==> src/rtl/change_dispenser.sv <==
// ----------------------------------------------------------------------------
// change_dispenser
//
// Turns a refund request from the vending-machine FSM into a sequence of coin
// ejections on the hopper: large coins first, then at most one small coin.
// Every ejected coin waits for a rising edge on the hopper acknowledge before
// the next coin is requested. If the hopper stays silent too long, the block
// latches a fault and stays there until reset.
//
// Ports
//   clk        in   1      system clock, rising edge
//   rst        in   1      synchronous active-high reset
//   change     in   1      one-cycle refund request strobe
//   rtn        in   AMT_W  refund amount in rupees (sampled with change)
//   eject_ack  in   1      hopper acknowledge for the last requested coin
//   busy       out  1      dispensing in progress (also held during fault)
//   eject_hi   out  1      one-cycle pulse: eject one COIN_HI coin
//   eject_lo   out  1      one-cycle pulse: eject one COIN_LO coin
//   done       out  1      one-cycle pulse: refund finished
//   residue    out  1      one-cycle pulse with done: amount left undispensed
//   fault      out  1      sticky acknowledge-timeout flag
// ----------------------------------------------------------------------------
module change_dispenser #(
    parameter int AMT_W       = 8,
    parameter int COIN_HI     = 10,
    parameter int COIN_LO     = 5,
    parameter int ACK_TIMEOUT = 255
) (
    input  logic             clk,
    input  logic             rst,
    input  logic             change,
    input  logic [AMT_W-1:0] rtn,
    input  logic             eject_ack,
    output logic             busy,
    output logic             eject_hi,
    output logic             eject_lo,
    output logic             done,
    output logic             residue,
    output logic             fault
);

    localparam int TMR_W = (ACK_TIMEOUT > 2) ? $clog2(ACK_TIMEOUT) : 1;

    localparam logic [AMT_W-1:0] HI_AMT   = AMT_W'(COIN_HI);
    localparam logic [AMT_W-1:0] LO_AMT   = AMT_W'(COIN_LO);
    localparam logic [TMR_W-1:0] TMR_LAST = TMR_W'(ACK_TIMEOUT - 1);

    typedef enum logic [2:0] {
        IDLE,
        ISSUE,
        WAIT,
        FINISH,
        FAULT
    } state_t;

    state_t           state,       state_nxt;
    logic [AMT_W-1:0] rem,         rem_nxt;
    logic [TMR_W-1:0] timer,       timer_nxt;
    logic             coin_is_hi,  coin_is_hi_nxt;
    logic             busy_nxt;
    logic             eject_hi_nxt;
    logic             eject_lo_nxt;
    logic             done_nxt;
    logic             residue_nxt;
    logic             fault_nxt;
    logic             ack_prev;

    logic             ack_rise;
    logic             pulse_cycle;

    // A held-high acknowledge counts only once: the hopper has to release it
    // before the next coin can be acknowledged.
    assign ack_rise = eject_ack & ~ack_prev;

    // First WAIT cycle is the one carrying the eject pulse; an acknowledge
    // arriving together with the request cannot belong to it.
    assign pulse_cycle = eject_hi | eject_lo;

    // ------------------------------------------------------------------
    // State and registered outputs
    // ------------------------------------------------------------------
    always_ff @(posedge clk) begin
        if (rst) begin
            state      <= IDLE;
            rem        <= '0;
            timer      <= '0;
            coin_is_hi <= 1'b0;
            busy       <= 1'b0;
            eject_hi   <= 1'b0;
            eject_lo   <= 1'b0;
            done       <= 1'b0;
            residue    <= 1'b0;
            fault      <= 1'b0;
            ack_prev   <= 1'b0;
        end else begin
            state      <= state_nxt;
            rem        <= rem_nxt;
            timer      <= timer_nxt;
            coin_is_hi <= coin_is_hi_nxt;
            busy       <= busy_nxt;
            eject_hi   <= eject_hi_nxt;
            eject_lo   <= eject_lo_nxt;
            done       <= done_nxt;
            residue    <= residue_nxt;
            fault      <= fault_nxt;
            ack_prev   <= eject_ack;
        end
    end

    // ------------------------------------------------------------------
    // Next-state and next-output logic
    // ------------------------------------------------------------------
    always_comb begin
        state_nxt      = state;
        rem_nxt        = rem;
        timer_nxt      = timer;
        coin_is_hi_nxt = coin_is_hi;
        busy_nxt       = busy;
        eject_hi_nxt   = 1'b0;
        eject_lo_nxt   = 1'b0;
        done_nxt       = 1'b0;
        residue_nxt    = 1'b0;
        fault_nxt      = fault;

        case (state)
            IDLE: begin
                if (change) begin
                    rem_nxt   = rtn;
                    busy_nxt  = 1'b1;
                    state_nxt = ISSUE;
                end
            end

            ISSUE: begin
                timer_nxt = '0;
                if (rem >= HI_AMT) begin
                    eject_hi_nxt   = 1'b1;
                    coin_is_hi_nxt = 1'b1;
                    state_nxt      = WAIT;
                end else if (rem >= LO_AMT) begin
                    eject_lo_nxt   = 1'b1;
                    coin_is_hi_nxt = 1'b0;
                    state_nxt      = WAIT;
                end else begin
                    state_nxt = FINISH;
                end
            end

            WAIT: begin
                if (!pulse_cycle && ack_rise) begin
                    // rem covered this coin when it was issued, so no underflow
                    rem_nxt   = rem - (coin_is_hi ? HI_AMT : LO_AMT);
                    state_nxt = ISSUE;
                end else if (timer == TMR_LAST) begin
                    fault_nxt = 1'b1;
                    state_nxt = FAULT;
                end else begin
                    timer_nxt = timer + 1'b1;
                end
            end

            FINISH: begin
                done_nxt    = 1'b1;
                residue_nxt = (rem != '0);
                busy_nxt    = 1'b0;
                state_nxt   = IDLE;
            end

            FAULT: begin
                fault_nxt = 1'b1;
                busy_nxt  = 1'b1;
            end

            default: begin
                state_nxt = IDLE;
            end
        endcase
    end

endmodule

==> config.mk <==
export PLATFORM = ihp-sg13g2
export DESIGN_NAME = change_dispenser
export DESIGN_NICKNAME = d
export VERILOG_FILES = /design/src/rtl/change_dispenser.sv
export SDC_FILE = /design/constraint.sdc
export NUM_CORES = 1
export LEC_CHECK = 0
export BUFFER_PORTS_ARGS = -buffer_cell sg13g2_buf_2
export CORE_MARGIN = 30
export CORE_UTILIZATION = 64
export CTS_BUF_LIST = sg13g2_buf_4 sg13g2_buf_8
export DETAILED_ROUTE_END_ITERATION = 6
export PLACE_DENSITY_LB_ADDON = 0.05
export SYNTH_ARGS = -nofsm -noshare
export SYNTH_HDL_FRONTEND = slang
export SYNTH_SLANG_ARGS = --single-unit
==> constraint.sdc <==
create_clock -name clk -period 1.9 [get_ports clk]
set_input_delay 0.475 -clock clk [delete_from_list [all_inputs] [get_ports clk]]
set_output_delay 0.475 -clock clk [all_outputs]
set_load 0.01 [all_outputs]
==> results of run 1 <==
[area by class of cell]
| class | count | area [µm²] | share of cell area |
|---|---|---|---|
| repair buffers | 26 | 219.5 | 0.06782 |
| inverters | 14 | 76.20 | 0.02354 |
| multi-input cells | 141 | 1344 | 0.4154 |
| tie cells | 27 | 196.0 | 0.06054 |
| flip-flops and latches | 27 | 1323 | 0.4086 |
| clock buffers | 5 | 72.58 | 0.02242 |
| clock inverters | 1 | 5.443 | 0.001682 |
[report_power, final]
group / switching [mW] / internal [mW] / total, mW
logic: 0.142 / 0.0918 / 0.234
clock network: 0.119 / 0.0990 / 0.218
registers: 0.0311 / 0.820 / 0.851
[routing by layer]
layer	up-vias	wire [µm]	track usage
Metal5	-	0	0
Metal2	647	2981	0.1248
Metal4	0	276	0.002023
Metal3	62	2090	0.06840
Metal1	763	-	-
[worst max-delay path: stages]
cell and delay (ns):
buf_2 0.05, inv_1 0.05, nor4_1 0.40, nor3_2 0.21, mux2_1 0.18, a22oi_1 0.08, nor2_1 0.08
[state kept, by name, summed over array words and instances (netlist names)]
signal      count
eject_hi        1
busy            1
ack_prev        1
eject_lo        1
rem             8
residue         1
done            1
timer           8
coin_is_hi      1
fault           1
state           3
[path summary, 6_finish.rpt]
check	start	to	cells past startpoint
setup / recovery	eject_ack	timer[3]$_SDFFE_PP0P_	7
hold / removal	busy$_SDFFE_PP0P_	busy$_SDFFE_PP0P_	2
setup reg to reg	state[2]$_SDFFE_PP0P_	rem[3]$_SDFFE_PP0P_	8
hold reg to reg	busy$_SDFFE_PP0P_	busy$_SDFFE_PP0P_	2
[Yosys cell counts (2+ instances only)]
cell      count
a21o_1        5
or4_1         2
nor3_1       12
and2_1        6
nor4_1        4
buf_4         3
o21ai_1      20
a221oi_1      2
buf_1         5
a21oi_1      21
nand3_1       2
nand4_1       4
nand2_1      11
inv_1        14
nand2b_1      2
nand2b_2      2
nor2_1       24
a22oi_1       7
or2_1         3
dfrbpq_1     27
nand3b_1      3
nor2b_1       5
[metrics by stage]
stage	power [mW]	hold WS, ns
2_1_floorplan	1.041	0.2741
6_report	1.304	0.3115
3_3_place_gp	1.077	0.2942
4_1_cts	1.304	0.3098
5_1_grt	1.356	0.3239
3_5_place_dp	1.090	0.2970
[cell families after synthesis]
kind of cell / count (synthesis) / share of synthesized area
simple gates: 84 / 0.2702
compound gates: 55 / 0.1894
flops: 27 / 0.4635
buf+inv: 23 / 0.06294
xor+xnor: 1 / 0.005086
mux: 1 / 0.006358
other cells: 1 / 0.002543
==> results list, run 1 <==
- Bufs on Longest Clock Path: 2
* Max-cap viol count: 0
- Aggregate global-route resource usage: 0.04711
- Dpl cells: 235
- The setup path with the least slack is of type in2reg.
- Pins Over Slew Limit: 0
- Filler cells: 201
- Crit start category: primary input
- Top library cells by usage in the layout, fill and taps aside: dfrbpq_1 (27), tiehi (27), nor2_1 (24)
* Number of sinks driven by the clock tree: 27
* Post-Route Utilization: 0.7604
- Placement Setup Slack: 0.2281 ns
- Type of destination of the critical path: flip-flop
- Clock insertion delay at the later pin of the skew report: 0.20 ns
* Fraction of final layout cells sized beyond drive strength 1: 0.1120
* Wire length of the first global-routing pass: 8604 µm
* Total via count after detailed routing: 1472
* # diodes: 0
- Setup slack of the worst register-to-register path: 0.48 ns
- Clock buffer count from CTS: 5
- Post-route minimum period: 1.458 ns
* Final HPWL from detailed placement: 4264 µm
- Before antenna repair, the detailed router went through 4 iterations.
- In this run the post-CTS setup repair buffer count came out at 0.
- Dominant cells by area after synthesis: dfrbpq_1 (46%), a21oi_1 (6.7%), o21ai_1 (6.4%)
- The die is 126.8 µm tall.
- Dividing total power by cell area gives a power density of 402.7 nW/µm².
* Status: finished, final reports clean
* Worst-path clk slew: 0.05 ns
- Final global-route overflow total: 0
* Routability Congestion: 0.4729
- Total wire length after detailed routing: 5348 µm
- Setup violations remaining at the end of the flow were counted as 0.
- For this run, the post-layout net count is 254.
* Worst ir drop on vdd: 0.002329 V
- Area of the die: 16070 µm²
* Number of buffers inserted by hold repair at cts: 0
* Post-cts sizing count: 0
* Number of storage elements in the synthesis netlist: 27
- Ports: 18
* Final Skew: 0.004801 ns
* X dimension of the die: 126.8 µm
- Count of buffers from port buffering: 17
* Syn Area/Cell: 14.86 µm²
- Post-detailed-route count of antenna-violating nets: 0
* Vias per std cell: 6.108
* Cells after Synth: 192
- Across all setup checks in the final design, the least slack found is 0.4421 ns.
- In this run the worst path has a maximum fanout of 7.
- Post-route standard cell area excluding fillers: 3237 µm²
- Summing every instance area after synthesis gives 2854 µm².
- The count of cells in the finished layout, fillers not included, comes to 241.
- The initial utilization of the core area, before any placement, comes to 0.6705.
* Remaining routing DRC violations: 0
- The path class of the tightest hold or removal check is reg2reg.
* Fmax: 0.6859 GHz
- In the synthesized netlist the dominant register cell turns out to be dfrbpq_1.
* Cell area after placement: 3159 µm²
* Leakage power of the design: 76.05 nW
* Total Negative Setup Slacks: 0 ns
* Share of synthesized area occupied by flip-flops and latches: 0.4635
- The largest total area in the synthesized netlist belongs to dfrbpq_1.
- Root buffer selected by CTS: buf_4
- At the worst endpoint, the arrival time is 1.53 ns.
- After floorplanning, the core was divided into 17 placement rows.
* Via count of the first global-routing pass: 1435
- For the worst setup path, the data required time is 1.97 ns.
- Of the post-synthesis cell area, the dominant cell type holds 0.4635.
- Max-fanout violation count: 0
* Worst slew slack as a fraction of its limit: 0.8216
- For this floorplan the total number of well-tap instances is 0.
- Number of antenna violations at the first check in global routing: 0
* Endpoints failing hold: 0
- Setup repair after global routing left no endpoint under its margin.
- Entering global routing, the biggest net connects 9 pins.
- TritonCTS clock tree: done
- After floorplanning, the core was sized to cover 4257 µm².
- Compared with the post-synthesis result, the final layout area differs by 13.41%.
- # H-tree levels: 2
* YS warnings: 1
- In the finished design, the share of the clock period the worst path needs comes to 0.7673.
- The synthesized netlist contains 30 unique library cells.
* 1st-iter DRT viols: 91
* Transition at the pin with the smallest max-transition slack: 0.4473 ns
- Dividing the detail-routed wire length by the instance count gives 22.19 µm.
Note: power is estimated with default switching activity, not from simulation.
==> run 2: changes to the inputs <==
Settings changed: CORE_UTILIZATION 64 to 54.
Clock period 1.9 ns to 1.3 ns, I/O delays scaled along.
==> results list, run 2 (synthesized netlist as in run 1, its figures left out) <==
- Worst ir drop on vdd: 0.002609 V (was 0.002329 V)
- Final Cycle Share: 0.9283
* Crit-path max cell delay: 0.23 ns (was 0.40 ns)
- Path type of the worst setup path: reg2reg (was in2reg)
- Final Skew: 0.006532 ns (was 0.004801 ns)
* Pins Over Slew Limit: 0 (unchanged)
* Metal3 routed WL: 2114 µm (was 2090 µm)
- Remaining routing DRC violations: 0 (unchanged)
* Worst-path clk slew: 0.05 ns (about the same)
* Highest net fanout along the worst path: 5 (was 7)
- The count of buffers inserted at the top-level ports came to 17 (unchanged).
- Number of buffer and inverter instances along the worst setup path: 1 (was 2)
- The type of origin of the critical path was a flip-flop (was primary input).
* Die Y-Extent: 132.7 µm (was 126.8 µm)
- Fraction of final layout cells sized beyond drive strength 1: 0.1151 (was 0.1120)
- The leakage power came to 124.8 nW (was 76.05 nW).
* Aggregate global-route resource usage: 0.04061 (was 0.04711)
- Bufs on Longest Clock Path: 2 (unchanged)
* Worst path arrival time: 1.28 ns (was 1.53 ns)
- The well-tap cell count is 0 (unchanged).
- The register-to-register setup slack was 0.09 ns (was 0.48 ns).
- The number of max-fanout violations in the final report is 0 (unchanged).
* Placement row count: 19 (was 17)
- The max-capacitance violation count is 0 (unchanged).
- The half-perimeter wire length after placement is 4197 µm (was 4264 µm).
* Filler cells: 293 (was 201)
- Setup repair after global routing missed its margin: false (unchanged).
- Type of the worst min-delay path: in2reg (was reg2reg)
- The number of levels the H-tree was split into is 2 (unchanged).
* Clock buffer count from CTS: 5 (unchanged)
* Cell area after placement: 3241 µm² (was 3159 µm²)
- Final global-route overflow total: 0 (unchanged)
- Net count, final: 265 (was 254)
- The initial antenna violation count is 0 (unchanged).
- Sequence of cells on the critical path: nand4_1 > nor4_2 > nand3b_1 > buf_1 > a21oi_1 > o21ai_1 > a21oi_1 (was buf_2 > inv_1 > nor4_1 > nor3_2 > mux2_1 > a22oi_1 > nor2_1).
- Registers with the highest flip-flop counts: rem (8), timer (8), state (3) (unchanged)
* Post-route standard cell area excluding fillers: 3320 µm² (was 3237 µm²)
* First drt pass iteration count: 4 (unchanged)
- Sum of Metal4 wire segment lengths after detailed routing: 156 µm (was 276 µm)
* Ports: 18 (unchanged)
- The tightest hold margin is 0.2941 ns (was 0.3115 ns).
- The routed via count is 1461 (was 1472).
- Root buffer selected by CTS: buf_4 (unchanged)
- Number of sinks driven by the clock tree: 27 (unchanged)
- The post-route Metal2 wirelength was 2978 µm (was 2981 µm).
- Status: finished, final reports clean (unchanged)
- Critical-path top delay cell: dfrbpq_1 (was nor4_1)
- Critical path required time: 1.38 ns (was 1.97 ns)
* Wire length of the first global-routing pass: 8236 µm (was 8604 µm)
- Via count of the first global-routing pass: 1391 (was 1435)
- TritonCTS clock tree: done (unchanged)
* Routability Congestion: 0.4969 (was 0.4729)
- The layout-stage area growth over the synthesis result came to 16.34% (was 13.41%).
- The number of buffers inserted for hold repair after clock tree synthesis was 0 (unchanged).
- Total wire length after detailed routing: 5249 µm (was 5348 µm)
- The cell that appears most often on the critical path is a21oi_1.
* Ratio of total power to cell area: 577.2 nW/µm² (was 402.7 nW/µm²)
- 1st-iter DRT viols: 104 (was 91)
* Largest delay share family, worst path: simple AND/OR/NAND/NOR gates (unchanged)
- The slew at the pin closest to its max-slew limit was 0.1671 ns (was 0.4473 ns).
- Vias per std cell: 5.798 (was 6.108)
- Endpoints failing hold: 0 (unchanged)
- Post-detailed-route count of antenna-violating nets: 0 (unchanged)
* Post-route minimum period: 1.207 ns
- The fraction of the core area covered by cells at the end of the flow was 0.6421 (was 0.7604).
* Maximum number of pins on one net before global-route repair: 9 (unchanged)
* Number of buffers inserted by post-CTS setup repair: 0 (unchanged)
- Average wire per cell in the routed design: 20.83 µm (was 22.19 µm)
* Type of destination of the critical path: flip-flop (unchanged)
- Fmax: 0.8286 GHz
- The number of diodes is 0 (unchanged).
* Top library cells by usage in the layout, fill and taps aside: dfrbpq_1 (27), tiehi (27), nor2_1 (24) (unchanged)
- Clock insertion delay at the later pin of the skew report: 0.19 ns (was 0.20 ns)
- Final setup violation count: 0 (unchanged)
* Placeable core region: 5171 µm² (was 4257 µm²)
* Starting utilization of the core area: 0.5519 (was 0.6705)
- The worst relative slew slack came to 0.9333 (was 0.8216).
- X dimension of the die: 132.7 µm (was 126.8 µm)
* Area of the die: 17610 µm² (was 16070 µm²)
* Total Negative Setup Slacks: 0 ns (unchanged)
-- run 2: cell count changes in the layout (fill, tap and decap cells not counted), sizes merged --
cell  previous run  this run
buf             31        42
-- run 2: layer usage --
layer   vias up  part of all wire  track usage
Metal2      642              0.57       0.1094
Metal3       34              0.40      0.05893
Metal1      785                 -            -
Metal4        0             0.030            0
Metal5        -                 0            0
-- run 2: through the flow --
stage | worst slack [ns] | total power, mW | instances
finish | 0.09319 | 1.917 | 252
global route | 0.01347 | 1.994 | 252
CTS | 0.07347 | 1.924 | 252
detailed placement | 0.007587 | 1.608 | 246
global placement | 0.05354 | 1.598 | 246
floorplan | 0.08630 | 1.521 | 218
-- run 2: area by class of cell --
class / count / area, µm² / share of cell area
multi-input combinational: 141 / 1346 / 0.4055
sequential: 27 / 1323 / 0.3984
timing repair buffer: 37 / 301.2 / 0.09071
tie: 27 / 196.0 / 0.05902
inverter: 14 / 76.20 / 0.02295
clock buffer: 5 / 72.58 / 0.02186
clock inverter: 1 / 5.443 / 0.001639
-- run 2: worst reg2reg max path: stages (launching register included) --
cell,delay (ns)
dfrbpq_1,0.23
nand4_1,0.19
nor4_2,0.17
nand3b_1,0.12
buf_1,0.13
a21oi_1,0.06
o21ai_1,0.12
a21oi_1,0.08
-- run 2: report_power, final --
| group | switching, mW | internal (mW) | total, mW |
|---|---|---|---|
| sequential | 0.0458 | 1.20 | 1.24 |
| combinational | 0.208 | 0.147 | 0.355 |
| clock | 0.172 | 0.145 | 0.317 |
| total | 0.426 | 1.49 | 1.92 |
-- run 2: path summary, 6_finish.rpt --
| check | start | endpoint | depth (start not counted) |
|---|---|---|---|
| worst max-delay path | timer[4]$_SDFFE_PP0P_ | timer[5]$_SDFFE_PP0P_ | 7 |
| worst min-delay path | rst | ack_prev$_SDFF_PP0_ | 2 |
| worst min register to register | timer[2]$_SDFFE_PP0P_ | timer[2]$_SDFFE_PP0P_ | 1 |
| worst max register to register | timer[4]$_SDFFE_PP0P_ | timer[5]$_SDFFE_PP0P_ | 7 |
-- run 2: what timing repair did --
action	4_1_cts	5_1_grt
setup endpoints to repair	0	1
hold endpoints to repair	0	0
resized for setup	0	1
==> run 3: changes to the inputs <==
Settings changed: ABC_AREA set to 1, CTS_BUF_LIST sg13g2_buf_4 sg13g2_buf_8 to sg13g2_buf_8.
==> results list, run 3 <==
* Dominant synthesized flop cell: dfrbpq_1 (unchanged)
* Netlist area before placement: 2827 µm² (was 2854 µm²)
- The element type at the critical path end was a flip-flop (unchanged).
- Post-cts sizing count: 0 (unchanged)
- Sequential standard cell area: 1323 µm² (unchanged)
- Registers with the highest flip-flop counts: rem (8), timer (8), state (3) (unchanged)
- Multiplexer fraction of the synthesized cell area: 0 (was 0.006358)
* Average wire per cell in the routed design: 17.86 µm (was 20.83 µm)
* Reg2Reg Depth: 10 (was 7)
- Cell type contributing the most total cell area after synthesis: dfrbpq_1 (unchanged)
- The final setup slack of the worst path came to 0.1609 ns (was 0.09319 ns).
* Post-route minimum period: 1.139 ns (was 1.207 ns)
- The worst reg2reg path startpoint is coin_is_hi$_SDFFE_PP0P_ (was timer[4]$_SDFFE_PP0P_).
* Post-synthesis compound-gate area fraction: 0.1418 (was 0.1894)
- The row count came to 19 (unchanged).
- Fraction of final layout cells sized beyond drive strength 1: 0.1445 (was 0.1151)
- The synthesized instance count was 208 (was 192).
- Pins Over Slew Limit: 0 (unchanged)
- Share of synthesized area occupied by flip-flops and latches: 0.4679 (was 0.4635)
* Bufs on Longest Clock Path: 2 (unchanged)
* Metal3 routed WL: 2033 µm (was 2114 µm)
* Dpl cells: 257 (was 246)
- Transition at the pin with the smallest max-transition slack: 0.2311 ns (was 0.1671 ns)
* Final setup violation count: 0 (unchanged)
* Status: finished, final reports clean (unchanged)
- Die Y-Extent: 132.4 µm (was 132.7 µm)
* Capture instance of the worst register-to-register path: rem[6]$_SDFFE_PP0P_ (was timer[5]$_SDFFE_PP0P_)
- The synthesized area per cell was 13.59 µm² (was 14.86 µm²).
- The dominant combinational cell family by area after synthesis is simple AND/OR/NAND/NOR gates (unchanged).
* Max-cap viol count: 0 (unchanged)
- The portion of synthesized cell area occupied by the leading cell type came to 0.4679 (was 0.4635).
- The number of diodes was 0 (unchanged).
- Placeable core region: 5171 µm² (unchanged)
* Max-fanout violation count: 0 (unchanged)
- Ranking of synthesized cells by instance count: nand2_1 (50), dfrbpq_1 (27), a21oi_1 (22) (was dfrbpq_1 (27), nor2_1 (24), a21oi_1 (21))
* Clock buffer count from CTS: 5 (unchanged)
- Most common cell after layout, fill and taps aside: nand2_1
- The initial antenna violation count was 0 (unchanged).
- The layout-stage area growth over the synthesis result came to 17.84% (was 16.34%).
* X dimension of the die: 132.4 µm (was 132.7 µm)
- Type of the worst min-delay path: reg2reg (was in2reg)
- The routed via count came to 1365 (was 1461).
* 1st-iter DRT viols: 73 (was 104)
* Worst-path clk slew: 0.03 ns (was 0.05 ns)
* Final HPWL from detailed placement: 3719 µm (was 4197 µm)
* Fmax: 0.8779 GHz (was 0.8286 GHz)
* Post-detailed-route count of antenna-violating nets: 0 (unchanged)
* Leakage power of the design: 125.7 nW (was 124.8 nW)
- Number of buffers inserted by post-CTS setup repair: 0 (unchanged)
- Maximum number of pins on one net before global-route repair: 9 (unchanged)
- Count of inserted tapcells: 0 (unchanged)
- The initial cell density of the core is 0.5467 (was 0.5519).
- Via count of the first global-routing pass: 1339 (was 1391)
- The clock tree from TritonCTS was done (unchanged).
- The required time of the critical path is 1.32 ns (was 1.38 ns).
* Remaining routing DRC violations: 0 (unchanged)
* Final Cycle Share: 0.8762 (was 0.9283)
* Post-synthesis xor/xnor area fraction: 0.01027 (was 0.005086)
- The post-synthesis share of cell area spent on and, or, nand and nor gates is 0.3100 (was 0.2702).
* Wire length of the first global-routing pass: 7581 µm (was 8236 µm)
- Most repeated cell in the gate-level netlist after synthesis: nand2_1 (was dfrbpq_1)
- The number of primary I/O pins came to 18 (unchanged).
- The worst setup path startpoint was coin_is_hi$_SDFFE_PP0P_ (was timer[4]$_SDFFE_PP0P_).
- Net count, final: 276 (was 265)
* Count of buffers from port buffering: 17 (unchanged)
- Final global-route overflow total: 0 (unchanged)
- The all-layer global routing usage came to 0.03853 (was 0.04061).
- Multi-input gate area: 1306 µm² (was 1346 µm²)
- The timing endpoint of the critical path is rem[6]$_SDFFE_PP0P_ (was timer[5]$_SDFFE_PP0P_).
- Area of the die: 17520 µm² (was 17610 µm²)
- Setup repair after global routing missed its margin: false (unchanged)
* Worst ir drop on vdd: 0.006735 V (was 0.002609 V)
- The total negative slack for setup checks is 0 ns (unchanged).
* Number of sinks driven by the clock tree: 27 (unchanged)
- The data arrival time at the worst-slack endpoint is 1.16 ns (was 1.28 ns).
- Top Metal Used: Metal4 (unchanged)
- The worst-case clock skew was 0.001692 ns (was 0.006532 ns).
* Worst slew slack as a fraction of its limit: 0.9079 (was 0.9333)
* Sum of Metal4 wire segment lengths after detailed routing: 141 µm (was 156 µm)
* WHS: 0.2841 ns (was 0.2941 ns)
- Path type of the worst setup path: reg2reg (unchanged)
- Number of storage elements in the synthesis netlist: 27 (unchanged)
- Top library cells by usage in the layout, fill and taps aside: nand2_1 (50), dfrbpq_1 (27), tiehi (27) (was dfrbpq_1 (27), tiehi (27), nor2_1 (24))
* Clock insertion delay at the later pin of the skew report: 0.14 ns (was 0.19 ns)
- The number of different library cells in the post-synthesis netlist was 27 (was 30).
- Metal2 routed wirelength after detailed routing: 2523 µm (was 2978 µm)
* # H-tree levels: 2 (unchanged)
- The detailed-route wire length was 4698 µm (was 5249 µm).
- Root buffer selected by CTS: buf_8 (was buf_4)
- First drt pass iteration count: 4 (unchanged)
* Final instance count without filler cells: 263 (was 252)
- Setup slack of the worst register-to-register path: 0.16 ns (was 0.09 ns)
- Ratio of total power to cell area: 657.0 nW/µm² (was 577.2 nW/µm²)
- Crit start category: flip-flop (unchanged)
* Number of buffers inserted by hold repair at cts: 0 (unchanged)
* Filler cells: 290 (was 293)
* Routability Congestion: 0.4851 (was 0.4969)
* Dominant cells by area after synthesis: dfrbpq_1 (47%), nand2_1 (13%), a21oi_1 (7.1%) (was dfrbpq_1 (46%), a21oi_1 (6.7%), o21ai_1 (6.4%))
- The number of failing hold endpoints at the final stage was 0 (unchanged).
- The number of vias per cell is 5.190 (was 5.798).
* Highest net fanout along the worst path: 6 (was 5)
- The placement-stage worst setup slack was 0.02631 ns (was 0.007587 ns).
- YS warnings: 1 (unchanged)
## run 3: kinds of logic (layout without fill, tap and decap cells)
family | after synthesis | after routing
buf+inv | 29 | 58
other cells | 1 | 27
compound gates | 42 | 42
xor+xnor | 2 | 2
flops | 27 | 27
simple gates | 107 | 107
## run 3: how the worst min path moves through the flow
stage	start	endpoint	depth (start not counted)
6_report	busy$_SDFFE_PP0P_	busy$_SDFFE_PP0P_	2
5_1_grt	busy$_SDFFE_PP0P_	busy$_SDFFE_PP0P_	2
4_1_cts	busy$_SDFFE_PP0P_	busy$_SDFFE_PP0P_	2
3_5_place_dp	busy$_SDFFE_PP0P_	busy$_SDFFE_PP0P_	2
3_3_place_gp	busy$_SDFFE_PP0P_	busy$_SDFFE_PP0P_	2
2_1_floorplan	timer[2]$_SDFFE_PP0P_	timer[2]$_SDFFE_PP0P_	2
## run 3: metal layers
layer   vias to the layer above  track usage
Metal3                       25      0.05994
Metal2                      563      0.09864
Metal5                        -            0
Metal1                      777            -
Metal4                        0            0
## run 3: worst max-delay path, stage by stage, from the launching register on
cell and delay, ns:
dfrbpq_1 0.24, inv_1 0.09, nand2_1 0.07, nand2_1 0.12, nand3_1 0.11, nand3_1 0.11
nand2_1 0.08, nand2_2 0.06, nand2b_1 0.04, nand2_1 0.04, nor2b_1 0.05
## run 3: final cells by class
cell class / instances / share of cell area
Sequential cell: 27 / 0.3971
Inverter: 26 / 0.04848
Clock buffer: 5 / 0.03540
Timing Repair Buffer: 26 / 0.06645
Multi-Input combinational cell: 151 / 0.3922
Tie cell: 27 / 0.05882
Clock inverter: 1 / 0.001634
## run 3: per-stage QoR
stage / power (mW) / instance area (µm²) / utilization
global placement: 1.720 / 3208 / 0.6204
CTS: 2.208 / 3331 / 0.6442
finish: 2.189 / 3331 / 0.6442
detailed placement: 1.723 / 3208 / 0.6204
global route: 2.298 / 3331 / 0.6442
floorplan: 1.610 / 3016 / -
## run 3: where the power goes
| part | internal [mW] | switching, mW |
|---|---|---|
| combinational | 0.155 | 0.276 |
| sequential | 1.23 | 0.0481 |
| clock | 0.286 | 0.189 |
| total | 1.68 | 0.513 |
